**src/rtl/dbp_gen.sv**
```systemverilog
// Push-button debouncer: 2-flop synchronizer feeding a qualification FSM that
// emits a debounced level plus single-cycle press/release pulses.
module dbp_gen #(
  parameter int unsigned DB_CYCLES = 4
) (
  input  logic dbp_clk,
  input  logic dbp_rst,
  input  logic dbp_btn,
  output logic dbp_level,
  output logic dbp_press,
  output logic dbp_rel
);

  // state  | meaning
  // IDLE   | debounced level low, input agrees
  // ARM_HI | input high, counting stable samples toward a press
  // HIGH   | debounced level high, input agrees
  // ARM_LO | input low, counting stable samples toward a release
  typedef enum logic [1:0] {IDLE, ARM_HI, HIGH, ARM_LO} state_e;

  localparam logic [19:0] CNT_LAST = 20'(DB_CYCLES - 1);

  logic [1:0]  sync_q;
  logic        btn_s;
  state_e      state_q, state_d;
  logic [19:0] cnt_q, cnt_d;
  logic        level_q, level_d;
  logic        press_q, press_d;
  logic        rel_q, rel_d;

  assign btn_s = sync_q[1];

  always_ff @(posedge dbp_clk or negedge dbp_rst) begin
    if (!dbp_rst) begin
      sync_q  <= 2'b00;
      state_q <= IDLE;
      cnt_q   <= '0;
      level_q <= 1'b0;
      press_q <= 1'b0;
      rel_q   <= 1'b0;
    end else begin
      sync_q  <= {sync_q[0], dbp_btn};
      state_q <= state_d;
      cnt_q   <= cnt_d;
      level_q <= level_d;
      press_q <= press_d;
      rel_q   <= rel_d;
    end
  end

  always_comb begin
    state_d = state_q;
    cnt_d   = cnt_q;
    press_d = 1'b0;
    rel_d   = 1'b0;
    case (state_q)
      IDLE: begin
        cnt_d = '0;
        if (btn_s) state_d = ARM_HI;
      end
      ARM_HI: begin
        if (!btn_s) begin
          state_d = IDLE;
          cnt_d   = '0;
        end else if (cnt_q == CNT_LAST) begin
          state_d = HIGH;
          cnt_d   = '0;
          press_d = 1'b1;
        end else begin
          cnt_d = cnt_q + 20'd1;
        end
      end
      HIGH: begin
        cnt_d = '0;
        if (!btn_s) state_d = ARM_LO;
      end
      ARM_LO: begin
        if (btn_s) begin
          state_d = HIGH;
          cnt_d   = '0;
        end else if (cnt_q == CNT_LAST) begin
          state_d = IDLE;
          cnt_d   = '0;
          rel_d   = 1'b1;
        end else begin
          cnt_d = cnt_q + 20'd1;
        end
      end
      default: begin
        state_d = IDLE;
        cnt_d   = '0;
      end
    endcase
    // Level follows the accepted side of the FSM, registered with the state.
    level_d = (state_d == HIGH) || (state_d == ARM_LO);
  end

  assign dbp_level = level_q;
  assign dbp_press = press_q;
  assign dbp_rel   = rel_q;

endmodule

```
**config.mk**
```make
export PLATFORM = ihp-sg13g2
export DESIGN_NAME = dbp_gen
export DESIGN_NICKNAME = d
export VERILOG_FILES = /design/src/rtl/dbp_gen.sv
export SDC_FILE = /design/constraint.sdc
export NUM_CORES = 1
export LEC_CHECK = 0
export BUFFER_PORTS_ARGS = -buffer_cell sg13g2_buf_2
export CAP_MARGIN = 10
export CORE_MARGIN = 22
export CORE_UTILIZATION = 30
export DETAILED_ROUTE_END_ITERATION = 12
export SLEW_MARGIN = 20
export SYNTH_ARGS = -nofsm -noshare
export SYNTH_HDL_FRONTEND = slang
export SYNTH_SLANG_ARGS = --single-unit
export TNS_END_PERCENT = 30
```
**constraint.sdc**
```tcl
create_clock -name dbp_clk -period 1.5 [get_ports dbp_clk]
set_input_delay 0.225 -clock dbp_clk [delete_from_list [all_inputs] [get_ports dbp_clk]]
set_output_delay 0.225 -clock dbp_clk [all_outputs]
set_load 0.005 [all_outputs]
```
**ihp-sg13g2_excerpts/config.mk**
```make
# From ihp-sg13g2/config.mk (excerpt)
# A value set with ?= is a default, which the design's own settings replace.
export DONT_USE_CELLS += \
sg13g2_lgcp_1 \
sg13g2_sighold \
sg13g2_slgcp_1 \
sg13g2_dfrbp_2
export MIN_ROUTING_LAYER    ?= Metal2
export MAX_ROUTING_LAYER    ?= Metal5
```
**ihp-sg13g2_excerpts/tech.lef**
```lef
# From ihp-sg13g2/lef/sg13g2_tech.lef (excerpt)
LAYER Metal2
  TYPE ROUTING ;
  DIRECTION VERTICAL ;
  PITCH 0.48 ;
  WIDTH 0.20 ;
END Metal2
LAYER Metal3
  TYPE ROUTING ;
  DIRECTION HORIZONTAL ;
  PITCH 0.42 ;
  WIDTH 0.20 ;
END Metal3
LAYER Metal4
  TYPE ROUTING ;
  DIRECTION VERTICAL ;
  PITCH 0.48 ;
  WIDTH 0.20 ;
END Metal4
LAYER Metal5
  TYPE ROUTING ;
  DIRECTION HORIZONTAL ;
  PITCH 0.42 ;
  WIDTH 0.20 ;
END Metal5
# From ihp-sg13g2/lef/sg13g2_stdcell.lef (excerpt)
SITE CoreSite
  CLASS CORE ;
  SIZE 0.48 BY 3.78 ;
END CoreSite
```
**ihp-sg13g2_excerpts/setRC.tcl**
```tcl
# From ihp-sg13g2/setRC.tcl (excerpt)
# kohm/um and pF/um, for estimates until the routed wires are extracted.
set_layer_rc -layer Metal2 -resistance 2.53519E-03 -capacitance 1.69121E-04
set_layer_rc -layer Metal3 -resistance 1.54329E-03 -capacitance 1.82832E-04
set_layer_rc -layer Metal4 -resistance 6.31424E-04 -capacitance 1.66454E-04
set_layer_rc -layer Metal5 -resistance 6.84051E-04 -capacitance 8.57431E-05
set_wire_rc -signal -resistance 2.07259E-03 -capacitance 1.73072E-04
set_wire_rc -clock -resistance 2.48603E-03 -capacitance 1.44812E-04
```
**ihp-sg13g2_excerpts/cells.lib**
```liberty
/* Excerpt of the cell library that the flow read, with its values unchanged. It holds, for a
   selection of cell families, the type with the most instances after synthesis (run 1). It also
   covers part of the worst setup path after synthesis (run 1). Some of that path's arcs have their
   delay table, with only the index points near the path's slews and loads. Everything else is left
   out. */
/* ihp-sg13g2/lib/sg13g2_stdcell_typ_1p20V_25C.lib */
library (sg13g2_stdcell_typ_1p20V_25C) {
  delay_model : table_lookup;
  capacitive_load_unit (1,pf);
  leakage_power_unit : "1pW";
  time_unit : "1ns";
  voltage_unit : "1V";
  nom_temperature : 25;
  nom_voltage : 1.2;
  operating_conditions (sg13g2_stdcell_typ_1p20V_25C) {
    process : 1;
    temperature : 25;
    voltage : 1.2;
  }
  lu_table_template (TIMING_DELAY_7x7ds1) {
    variable_1 : input_net_transition;
    variable_2 : total_output_net_capacitance;
  }
  cell (sg13g2_a21oi_1) {
    area : 9.072;
    cell_leakage_power : 114.477;
    pin (Y) {
      direction : "output";
      function : "!((A1*A2)+B1)";
      timing () {
        related_pin : "A2";
        timing_sense : negative_unate;
        timing_type : combinational;
        cell_rise (TIMING_DELAY_7x7ds1) {
          index_1 ("0.0186, 0.0966");
          index_2 ("0.001, 0.0234, 0.039");
          values ( \
            "0.0549455, 0.186451, 0.276798", \
            "0.0831245, 0.219637, 0.310125" \
          );
        }
      }
    }
    pin (A1) {
      direction : "input";
      capacitance : 0.00301392;
    }
    pin (A2) {
      direction : "input";
      capacitance : 0.00304949;
    }
    pin (B1) {
      direction : "input";
      capacitance : 0.00287829;
    }
  }
  cell (sg13g2_and4_1) {
    area : 14.5152;
    pin (X) {
      direction : "output";
      function : "(A*B*C*D)";
      timing () {
        related_pin : "C";
        timing_sense : positive_unate;
        timing_type : combinational;
        cell_rise (TIMING_DELAY_7x7ds1) {
          index_1 ("0.0186, 0.0966");
          index_2 ("0.001, 0.0234");
          values ( \
            "0.135677, 0.218892", \
            "0.163985, 0.247489" \
          );
        }
      }
    }
    pin (A) {
      direction : "input";
      capacitance : 0.00236977;
    }
    pin (B) {
      direction : "input";
      capacitance : 0.00249579;
    }
    pin (C) {
      direction : "input";
      capacitance : 0.00249119;
    }
    pin (D) {
      direction : "input";
      capacitance : 0.00249915;
    }
  }
  cell (sg13g2_buf_8) {
    area : 23.5872;
    pin (X) {
      direction : "output";
      function : "A";
      timing () {
        related_pin : "A";
        timing_sense : positive_unate;
        timing_type : combinational;
        cell_rise (TIMING_DELAY_7x7ds1) {
          index_1 ("0.0186, 0.0966");
          index_2 ("0.001, 0.1872, 0.312");
          values ( \
            "0.0558704, 0.128711, 0.172578", \
            "0.0936785, 0.167695, 0.211413" \
          );
        }
      }
    }
    pin (A) {
      direction : "input";
      capacitance : 0.00856578;
    }
  }
  cell (sg13g2_dfrbpq_1) {
    area : 48.9888;
    cell_leakage_power : 510.516;
    pin (Q) {
      direction : "output";
      function : "IQ";
      timing () {
        related_pin : "CLK";
        timing_sense : non_unate;
        timing_type : rising_edge;
        cell_rise (TIMING_DELAY_7x7ds1) {
          index_1 ("0.0186, 0.0966, 0.174");
          index_2 ("0.001, 0.0234");
          values ( \
            "0.156312, 0.221556", \
            "0.193883, 0.259702", \
            "0.219552, 0.28525" \
          );
        }
      }
    }
    pin (CLK) {
      direction : "input";
      capacitance : 0.00276968;
    }
    pin (D) {
      direction : "input";
      capacitance : 0.00141962;
    }
    pin (RESET_B) {
      direction : "input";
      capacitance : 0.00508666;
    }
    ff (IQ,IQN) {
      clear : "RESET_B'";
      clocked_on : "CLK";
      next_state : "D";
    }
  }
  cell (sg13g2_nand4_1) {
    area : 10.8864;
    pin (Y) {
      direction : "output";
      function : "!(A*B*C*D)";
      timing () {
        related_pin : "C";
        timing_sense : negative_unate;
        timing_type : combinational;
        cell_fall (TIMING_DELAY_7x7ds1) {
          index_1 ("0.0186, 0.0966");
          index_2 ("0.001, 0.0234");
          values ( \
            "0.0791897, 0.257114", \
            "0.10484, 0.287102" \
          );
        }
      }
    }
    pin (A) {
      direction : "input";
      capacitance : 0.00287103;
    }
    pin (B) {
      direction : "input";
      capacitance : 0.00301034;
    }
    pin (C) {
      direction : "input";
      capacitance : 0.00302907;
    }
    pin (D) {
      direction : "input";
      capacitance : 0.00299934;
    }
  }
  cell (sg13g2_nor2_1) {
    area : 7.2576;
    cell_leakage_power : 82.9235;
    pin (Y) {
      direction : "output";
      function : "!(A+B)";
    }
    pin (A) {
      direction : "input";
      capacitance : 0.00304068;
    }
    pin (B) {
      direction : "input";
      capacitance : 0.00291906;
    }
  }
  cell (sg13g2_or4_1) {
    area : 14.5152;
    pin (X) {
      direction : "output";
      function : "(A+B+C+D)";
      timing () {
        related_pin : "D";
        timing_sense : positive_unate;
        timing_type : combinational;
        cell_fall (TIMING_DELAY_7x7ds1) {
          index_1 ("0.174, 0.3294, 0.6408");
          index_2 ("0.001, 0.0234");
          values ( \
            "0.190548, 0.278023", \
            "0.228767, 0.317814", \
            "0.28448, 0.377771" \
          );
        }
      }
    }
    pin (A) {
      direction : "input";
      capacitance : 0.00258785;
    }
    pin (B) {
      direction : "input";
      capacitance : 0.00249715;
    }
    pin (C) {
      direction : "input";
      capacitance : 0.00246439;
    }
    pin (D) {
      direction : "input";
      capacitance : 0.00238229;
    }
  }
}
```
; ---- The excerpt's cells in the synthesized netlist (run 1)
[synth_cell_usage]
columns = lib_cell, n, area_um2
row1 = dfrbpq_1, 26, 1273.7
row2 = nor2_1, 16, 116.1
row3 = a21oi_1, 8, 72.6
row4 = nand4_1, 6, 65.3
row5 = and4_1, 4, 58.1
row6 = buf_8, 2, 47.2
row7 = or4_1, 1, 14.5
row8 = types not in the excerpt (17), 61, 645.9
row9 = total, 124, 2293.4

; ---- Worst setup path after synthesis (run 1), arc by arc
; OpenSTA, ideal clock, no wires.
[synth_launch]
path_type = register -> register
launch_clock_arrival_ns = 0.0000
[synth_path_arcs]
columns = lib_cell, pins, edges, input_slew_ns, output_load_pF, cell_delay_ns
row1 = dfrbpq_1, CLK to Q, rise to rise, 0.0000, 0.0144, 0.1862
row2 = and4_1, C to X, rise to rise, 0.0685, 0.0087, 0.1825
row3 = buf_8, A to X, rise to rise, 0.0610, 0.0182, 0.0832
row4 = nand4_1, C to Y, rise to fall, 0.0246, 0.0142, 0.1860
row5 = or4_1, D to X, fall to fall, 0.1898, 0.0030, 0.2023
row6 = a21oi_1, A2 to Y, fall to rise, 0.0442, 0.0014, 0.0666
[synth_path_end]
arrival_ns = 0.9068
required_ns = 1.3738
path_slack_ns = 0.4670

==> summary.md, run 1 <==
| Metric | Value |
|---|---|
| Post-CTS Hold Fix Bufs | `0` |
| Post-Place Worst Slack | `0.330 ns` |
| Via-to-Cell Ratio | `6.54` |
| P_leak | `307 nW` |
| Fin crit period | `1.19 ns` |
| Int Power | `1.11 mW` |
| Row count | `22` |
| #FFs+latches synth | `26` |
| Placed Cells | `131` |
| Initial antenna violation count | `0` |
| Switching share of total power | `0.151` |
| Final Wtd Congestion | `0.473` |
| Detailed Place HPWL | `2.27 mm` |
| Utilization after layout | `0.333` |
| Seq. cell area | `1270 um^2` |
| Share of cells above drive strength 1 | `0.0870` |
| DRC | `0` |
| Setup TNS | `0 ns` |
| Number of well taps | `0` |
| Clock power share | `0.211` |
| Crit. End Element | `flip-flop` |
| Yosys cell types | `24` |
| Cell Pwr Density | `544 nW/um^2` |
| Crit path max fanout | `8` |
| Wire per inst | `23.1 um` |
| Layout area overhead | `4.83%` |
| Crit path kind | `flip-flop to flip-flop` |
| Min-Delay Path Class | `input port to flip-flop` |
| Vias | `903` |
| Final cell count without fillers | `138` |
| Yosys warnings | `1` |
| Critical Path AT | `1.27 ns` |
| Comb pwr share | `0.046` |
| CP peak stage delay | `0.24 ns` |
| Area taken by multi-input logic gates | `934 um^2` |
| Max-fanout violation count | `0` |
| GRT overflow | `0` |
| Required @ worst endpoint | `1.57 ns` |
| RSZ-0062 raised after global routing | `no` |
| DR iter-0 viols | `27` |
| Largest net degree at the start of global routing | `9` |
| Ports | `6` |
| TritonCTS Buffers | `5` |
| Antenna viol nets, final | `0` |
| Overall routing resource usage | `0.0269` |
| Status | `finished, final reports clean` |
| Worst Skew | `0.00284 ns` |
| Crit path launch type | `flip-flop` |
| First-pass GRT wire length | `5.19 mm` |
| Metal3 routed WL | `1.35 mm` |
| Initial Util | `0.317` |
| Syn_area_per_cell | `18.5 um^2` |
| Fmax | `839 MHz` |
| Post-cts sizing count | `0` |
| IO buf count | `5` |
| Die width | `131 um` |
| Final Hold Fails | `0` |
| Clock Latency Late Sink | `0.20 ns` |
| Sequential power share | `0.744` |
| Worst vdd ir | `3.82 mV` |
| Final #Nets | `141` |
| CP max stage cell | `and4_1` |
| Synth Net Count | `127` |
| Routed wl Metal4 | `45 um` |
| CTS tree | `built` |
| Fin crit share | `0.795` |
| Clock transition at the registers of the reported paths | `0.05 ns` |
| Worst-Margin Slew | `0.243 ns` |
| Register area share after synthesis | `0.555` |
| Max_cap viols | `0` |
| Post-route setup slack | `0.308 ns` |
| Vias in the first global route | `901` |
| Synthesized cell area | `2290 um^2` |
| Metal2 WL | `1.79 mm` |
| Die footprint | `17300 um^2` |
| Cells along the critical path | `and4_2 > buf_1 > and4_1 > nand3b_1 > a21oi_1` |
| Clk root buf | `buf_4` |
| Post-Route WL | `3.19 mm` |
| Core Region | `7220 um^2` |
| Filler instances | `470` |
| Chip height | `131 um` |
| Mapped Cells | `124` |
| Final setup viols | `0` |
| Slew HR | `0.903` |
| H-Tree Depth | `2` |
| DRT Pass-1 Iters | `4` |
| CTS sink count | `26` |
| Net switching power | `0.197 mW` |
| CTS Buffer Depth | `2` |
| Ant diodes | `0` |
| Slew Viols, Final | `0` |
| Setup bufs post-CTS | `0` |
## state kept, by name, indices dropped and copies added, names as in the netlist
signal / flops
cnt_q: 20
dbp_level: 1
dbp_press: 1
dbp_rel: 1
state_q: 1
sync_q: 2
## critical path, delay by kind of cell (launching register included)
| kind | cells | cell delay [ns] |
|---|---|---|
| AOI/OAI and AO/OA | 1 | 0.09 |
| buffers and inverters | 1 | 0.16 |
| DFF | 1 | 0.23 |
| and+or+nand+nor | 3 | 0.59 |
## layer usage
layer   global-route usage  share of wire
Metal4                   0          0.014
Metal3              0.0419           0.42
Metal2              0.0687           0.56
Metal5                   0              0
## area by class of cell
type	instances	area share
Inverter	3	0.00679
Multi-Input combinational cell	90	0.389
Clock inverter	2	0.00453
Sequential cell	26	0.530
Clock buffer	5	0.0302
Timing Repair Buffer	12	0.0400
## logic make-up (layout without fill, tap and decap cells)
group           Yosys count  after routing  share of synthesized area
xor+xnor                 11             11                     0.0696
buf+inv                   8             22                     0.0372
simple gates             62             62                      0.267
mux                       1              1                    0.00791
flops                    26             26                      0.555
compound gates           16             16                     0.0633
## through the flow
| stage | hold WS, ns | power, mW | area (um^2) |
|---|---|---|---|
| floorplan | 0.184 | 1.02 | 2290 |
| finish | 0.113 | 1.31 | 2400 |
| CTS | 0.109 | 1.32 | 2400 |
| global placement | 0.186 | 1.04 | 2320 |
| detailed placement | 0.186 | 1.05 | 2320 |
| global route | 0.0952 | 1.35 | 2400 |
## synthesized netlist by cell type, drive strengths merged
cell type | instances | area [um^2]
a21oi | 8 | 72.6
and2 | 5 | 45.4
and3 | 1 | 12.7
and4 | 5 | 74.4
buf | 5 | 68.9
dfrbpq | 26 | 1270
inv | 3 | 16.3
mux2 | 1 | 18.1
nand2 | 7 | 50.8
nand2b | 1 | 9.07
nand3 | 7 | 63.5
nand3b | 2 | 25.4
nand4 | 6 | 65.3
nor2 | 16 | 116
nor2b | 2 | 18.1
nor4 | 5 | 65.3
o21ai | 8 | 72.6
or3 | 4 | 50.8
or4 | 1 | 14.5
xnor2 | 4 | 58.1
xor2 | 7 | 102
## worst paths after layout
| path | startpoint | to | slack, ns | cells past startpoint |
|---|---|---|---|---|
| min in group asynchronous | dbp_rst | cnt_q[2]$_DFF_PN0_ | 0.24 | 1 |
| setup / recovery | cnt_q[2]$_DFF_PN0_ | cnt_q[17]$_DFF_PN0_ | 0.31 | 5 |
| setup reg to reg | cnt_q[2]$_DFF_PN0_ | cnt_q[17]$_DFF_PN0_ | 0.31 | 5 |
| hold reg to reg | sync_q[0]$_DFF_PN0_ | sync_q[1]$_DFF_PN0_ | 0.20 | 0 |
| hold / removal | dbp_btn | sync_q[0]$_DFF_PN0_ | 0.11 | 1 |
| max in group asynchronous | dbp_rst | cnt_q[11]$_DFF_PN0_ | 0.96 | 2 |
## power by group through the flow
stage | Sequential (mW) | Clock, mW | Combinational [mW]
floorplan | 0.984 | 0 | 0.0353
global placement | 0.985 | 0 | 0.0592
detailed placement | 0.986 | 0 | 0.0597
CTS | 0.972 | 0.285 | 0.0607
global route | 0.972 | 0.314 | 0.0663
finish | 0.973 | 0.275 | 0.0596
## cell usage in the layout (no fill, tap or decap), types with 4 or more instances in the layout
master,count
buf_4,5
or3_1,4
nor4_1,4
buf_2,5
nand3_1,7
dfrbpq_1,26
nor2_1,16
o21ai_1,8
xor2_1,7
buf_1,7
nand4_1,6
a21oi_1,8
nand2_1,7
and2_1,5
xnor2_1,4
inv_1,5
and4_1,4
Power figures use the tool's default switching activity.
==> run 2: changes to the inputs <==
Clock period 1.5 ns to 1.2 ns, I/O delays scaled along.
==> summary.md, run 2 (same netlist as run 1, synthesis figures left out) <==
| Metric | Value |
|---|---|
| Status | `finished, final reports clean` |
| Chip height | `131 um` |
| Min Hold Slack | `0.0745 ns` |
| Worst Skew | `0.00474 ns` |
| Final setup viols | `0` |
| Final cell count without fillers | `144` |
| Regs by FF count | `cnt_q (20), sync_q (2)` |
| Commonest non-fill, non-tap cell in the layout | `dfrbpq_1` |
| GR Util Metal4 | `0` |
| Vias in the first global route | `928` |
| Min-Delay Path Class | `input port to flip-flop` |
| Post-Place Worst Slack | `0.0391 ns` |
| Ports | `6` |
| Crit path kind | `flip-flop to flip-flop` |
| Slew Viols, Final | `0` |
| Worst-Margin Slew | `0.256 ns` |
| Layout area overhead | `6.80%` |
| Crit path max fanout | `8` |
| Fmax | `886 MHz` |
| Initial Util | `0.317` |
| CTS Buffer Depth | `2` |
| Number of well taps | `0` |
| Initial antenna violation count | `0` |
| CTS sink count | `26` |
| Setup TNS | `0 ns` |
| GR peak layer | `Metal2` |
| Sequential power share | `0.747` |
| R2r startpoint | `cnt_q[0]$_DFF_PN0_` |
| GR Util Metal3 | `0.0450` |
| Int Power | `1.39 mW` |
| DRT Pass-1 Iters | `4` |
| Slew HR | `0.898` |
| Fin crit period | `1.13 ns` |
| Largest net degree at the start of global routing | `9` |
| Overall routing resource usage | `0.0268` |
| DRC | `0` |
| Metal2 WL | `1.86 mm` |
| Most flop-heavy register | `cnt_q` |
| Final #Nets | `147` |
| Crit. End Element | `flip-flop` |
| Most frequent cells in the layout | `26 x dfrbpq_1, 16 x nor2_1, 12 x buf_1` |
| Register-to-Register Path Depth | `5` |
| Die width | `131 um` |
| Comb pwr share | `0.046` |
| GRT overflow | `0` |
| P_leak | `307 nW` |
| Critical path origin | `cnt_q[0]$_DFF_PN0_` |
| Switching share of total power | `0.147` |
| Post-Route WL | `3.28 mm` |
| Fin crit share | `0.941` |
| Max_cap viols | `0` |
| Clock power share | `0.206` |
| Core Region | `7220 um^2` |
| Required @ worst endpoint | `1.26 ns` |
| IO buf count | `5` |
| TritonCTS Buffers | `5` |
| Max-fanout violation count | `0` |
| RSZ-0062 raised after global routing | `no` |
| H-Tree Depth | `2` |
| Utilization after layout | `0.339` |
| Wire per inst | `22.8 um` |
| Clk root buf | `buf_4` |
| Net switching power | `0.239 mW` |
| Clock transition at the registers of the reported paths | `0.04 ns` |
| Worst vdd ir | `4.24 mV` |
| Filler instances | `466` |
| Via-to-Cell Ratio | `6.28` |
| Critical Path AT | `1.19 ns` |
| Die footprint | `17300 um^2` |
| Crit path to | `cnt_q[17]$_DFF_PN0_` |
| Setup bufs post-CTS | `0` |
| RR Endpoint | `cnt_q[17]$_DFF_PN0_` |
| Worst R2R Setup Slack | `0.07 ns` |
| Vias | `904` |
| Hold path cells | `1` |
| DR iter-0 viols | `33` |
| Detailed Place HPWL | `2.48 mm` |
| Post-route setup slack | `0.0711 ns` |
| CTS tree | `built` |
| Ant diodes | `0` |
| Cell Pwr Density | `665 nW/um^2` |
| Final Wtd Congestion | `0.473` |
| First-pass GRT wire length | `5.27 mm` |
| Number of flip-flops in the largest register | `20` |
| Row count | `22` |
| Metal2 Usage GRT | `0.0644` |
| Antenna viol nets, final | `0` |
| Share of cells above drive strength 1 | `0.0903` |
| Routed wl Metal4 | `10 um` |
| Final Hold Fails | `0` |
| Crit path launch type | `flip-flop` |
| Metal3 routed WL | `1.41 mm` |
| Placed Cells | `137` |
| Clock Latency Late Sink | `0.19 ns` |
[run 2: layer usage]
metal   up-vias  share of wire
Metal1      496              -
Metal2      404           0.57
Metal3        4           0.43
Metal4        0         0.0030
Metal5        -              0
[run 2: per-stage QoR]
| step | total power, mW | instance area [um^2] |
|---|---|---|
| floorplan | 1.27 | 2290 |
| global placement | 1.31 | 2360 |
| detailed placement | 1.31 | 2360 |
| CTS | 1.64 | 2450 |
| global route | 1.68 | 2450 |
| finish | 1.63 | 2450 |
[run 2: worst min-delay path by stage]
stage | startpoint | end | slack [ns]
after global routing | dbp_btn | sync_q[0]$_DFF_PN0_ | 0.06
after detailed placement | sync_q[0]$_DFF_PN0_ | sync_q[1]$_DFF_PN0_ | 0.19
after floorplan | sync_q[0]$_DFF_PN0_ | sync_q[1]$_DFF_PN0_ | 0.18
after CTS | dbp_btn | sync_q[0]$_DFF_PN0_ | 0.07
final | dbp_btn | sync_q[0]$_DFF_PN0_ | 0.07
after global placement | sync_q[0]$_DFF_PN0_ | sync_q[1]$_DFF_PN0_ | 0.18
[run 2: critical path, stage by stage, from the launching register on]
cell,delay (ns)
dfrbpq_1,0.23
and4_2,0.22
buf_2,0.13
and4_1,0.21
nand3b_1,0.12
a21oi_1,0.09
[run 2: final cells by class]
class | count | area, um^2 | area share
multi-input cells | 90 | 934 | 0.381
inverters | 3 | 16.3 | 0.00667
clock inverters | 2 | 10.9 | 0.00444
clock buffers | 5 | 72.6 | 0.0296
repair buffers | 18 | 142 | 0.0578
flip-flops and latches | 26 | 1270 | 0.520
[run 2: power by group through the flow]
stage | combinational [mW] | sequential, mW | clock [mW]
final | 0.0755 | 1.22 | 0.336
after global routing | 0.0850 | 1.22 | 0.375
after CTS | 0.0774 | 1.22 | 0.348
after detailed placement | 0.0769 | 1.23 | 0
after global placement | 0.0747 | 1.23 | 0
after floorplan | 0.0441 | 1.23 | 0
[run 2: what timing repair did]
action                     in CTS  in global routing
hold endpoints to repair        0                  0
resized for setup               0                  1
setup endpoints to repair       0                  2
hold buffers                    0                  0
==> run 3: changes to the inputs <==
Settings changed: ABC_AREA set to 1, CELL_PAD_IN_SITES_DETAIL_PLACEMENT set to 0, CELL_PAD_IN_SITES_GLOBAL_PLACEMENT set to 1, PLACE_DENSITY_LB_ADDON set to 0.1.
==> summary.md, run 3 <==
| Metric | Value |
|---|---|
| Status | `finished with violations` |
| Failing checks | `setup timing` |
| Fin crit share | `1.22` |
| Top-count cell post-synth | `dfrbpq_1` |
| CTS tree | `built` |
| Synth Flop Type | `dfrbpq_1` |
| Power consumption | `1.78 mW` |
| Largest cells by area after synthesis | `dfrbpq_1 62%, nor2_1 7.7%, nor3_1 6.6%` |
| Number of well taps | `0` |
| Synth top area share | `0.616` |
| Fmax | `680 MHz` |
| Critical Path AT | `1.55 ns` |
| Cell Pwr Density | `741 nW/um^2` |
| Synthesized cell area | `2070 um^2` |
| Max-fanout violation count | `0` |
| Vias | `876` |
| RSZ-0062 raised after global routing | `yes` |
| Largest net degree at the start of global routing | `9` |
| Crit path max fanout | `4` |
| P_leak | `267 nW` |
| Most common library cells after synthesis | `26 x dfrbpq_1, 22 x nor2_1, 20 x inv_1` |
| GRT overflow | `0` |
| Routed wl Metal4 | `11 um` |
| DRT Pass-1 Iters | `4` |
| Critical path origin | `cnt_q[2]$_DFF_PN0_` |
| Mapped Cells | `121` |
| Commonest non-fill, non-tap cell in the layout | `buf_1` |
| Row count | `21` |
| Most flop-heavy register | `cnt_q` |
| Metal3 routed WL | `1.43 mm` |
| Die width | `127 um` |
| Setup TNS | `-1.29 ns` |
| Clk root buf | `buf_4` |
| Via-to-Cell Ratio | `5.48` |
| Post-Place Worst Slack | `-0.283 ns` |
| TritonCTS Buffers | `5` |
| Register area share after synthesis | `0.616` |
| Worst vdd ir | `4.35 mV` |
| Vias in the first global route | `941` |
| Most frequent cells in the layout | `27 x buf_1, 24 x dfrbpq_1, 22 x nor2_1` |
| Slew Viols, Final | `0` |
| Final #Nets | `163` |
| Crit path kind | `flip-flop to flip-flop` |
| Post-Route WL | `3.17 mm` |
| Slew HR | `0.903` |
| H-Tree Depth | `2` |
| DRC | `0` |
| Hold_sp | `dbp_btn` |
| Crit path launch type | `flip-flop` |
| Placed Area | `2300 um^2` |
| Core Region | `6550 um^2` |
| Final cell count without fillers | `160` |
| Worst R2R Setup Slack | `-0.27 ns` |
| Seq. cell area | `1280 um^2` |
| #FFs+latches synth | `26` |
| Overall routing resource usage | `0.0303` |
| Final setup viols | `8` |
| Clock transition at the registers of the reported paths | `0.05 ns` |
| CTS Buffer Depth | `2` |
| Initial antenna violation count | `0` |
| Utilization after layout | `0.367` |
| Post-CTS Hold Fix Bufs | `0` |
| Max_cap viols | `0` |
| R2r startpoint | `cnt_q[2]$_DFF_PN0_` |
| Ports | `6` |
| IO buf count | `5` |
| Fin crit period | `1.47 ns` |
| Worst Skew | `0.00484 ns` |
| Area taken by multi-input logic gates | `680 um^2` |
| Min-Delay Path Class | `input port to flip-flop` |
| Regs by FF count | `cnt_q (20), sync_q (2)` |
| Ant diodes | `0` |
| Required @ worst endpoint | `1.28 ns` |
| Syn_area_per_cell | `17.1 um^2` |
| Die footprint | `16100 um^2` |
| Crit path top cell by count | `nor3_2` |
| CTS sink count | `26` |
| Post-route setup slack | `-0.270 ns` |
| Final Hold Fails | `0` |
| Number of flip-flops in the largest register | `20` |
| Min Hold Slack | `0.0707 ns` |
| Layout area overhead | `16.2%` |
| Worst-Margin Slew | `0.244 ns` |
| Synth Net Count | `124` |
| Detailed Place HPWL | `2.48 mm` |
| Yosys warnings | `1` |
| Placed Cells | `152` |
| Final Wtd Congestion | `0.472` |
| CP peak stage delay | `0.19 ns` |
| CP max stage cell | `dfrbpq_1` |
| Metal2 WL | `1.73 mm` |
| Final Instance Area | `2400 um^2` |
| Chip height | `127 um` |
| Antenna viol nets, final | `0` |
| Initial Util | `0.315` |
| DR iter-0 viols | `29` |
| Crit. End Element | `flip-flop` |
| Yosys top cell by area | `dfrbpq_1` |
| Yosys cell types | `18` |
| Share of cells above drive strength 1 | `0.144` |
| Cells along the critical path | `inv_1 > nor3_2 > nand4_1 > nor3_2 > nand4_1 > nor3_2 > nand3_1 > nor3_2 > nand2_2 > nand2_2 > nor2b_2` |
| First-pass GRT wire length | `5.28 mm` |
| Wire per inst | `19.8 um` |
| Filler instances | `419` |
| Clock Latency Late Sink | `0.19 ns` |
-- run 3: timing repair --
action,4_1_cts,5_1_grt
hold endpoints to repair,0,0
gates resized for setup,3,1
setup buffers,1,0
setup endpoints to repair,8,10
-- run 3: kinds of logic (layout without fill, tap and decap cells) --
group	after synthesis	count (layout)	share of synthesized area
compound gates	4	4	0.0176
xor+xnor	1	1	0.00702
buf+inv	21	60	0.0562
flops	26	26	0.616
simple gates	69	69	0.303
-- run 3: layer usage --
layer / part of all wire / GRT usage
Metal2: 0.55 / 0.0715
Metal3: 0.45 / 0.0519
Metal4: 0.0035 / 0
Metal5: 0 / 0
-- run 3: where the power goes --
| part | internal, mW | total (mW) | switching, mW |
|---|---|---|---|
| registers | 1.24 | 1.27 | 0.0216 |
| clock network | 0.159 | 0.345 | 0.186 |
| logic | 0.0612 | 0.170 | 0.109 |
-- run 3: path summary, 6_finish.rpt --
kind                                            end  cells past startpoint
min in group asynchronous       cnt_q[15]$_DFF_PN0_                      1
worst max register to register  cnt_q[19]$_DFF_PN0_                     11
max in group asynchronous       cnt_q[10]$_DFF_PN0_                      2
worst min-delay path            sync_q[0]$_DFF_PN0_                      1
worst max-delay path            cnt_q[19]$_DFF_PN0_                     11
worst min register to register  sync_q[1]$_DFF_PN0_                      0
-- run 3: cell type report --
type / count / share of cell area
clock buffer: 5 / 0.0302
clock inverter: 2 / 0.00453
inverter: 20 / 0.0461
multi-input combinational: 74 / 0.283
sequential: 26 / 0.532
timing repair buffer: 33 / 0.104
-- run 3: critical path: cells and delay by family, from the launching register on --
kind / cells / cell delay (ns)
buffers and inverters: 1 / 0.05
and+or+nand+nor: 10 / 1.11
DFF: 1 / 0.19
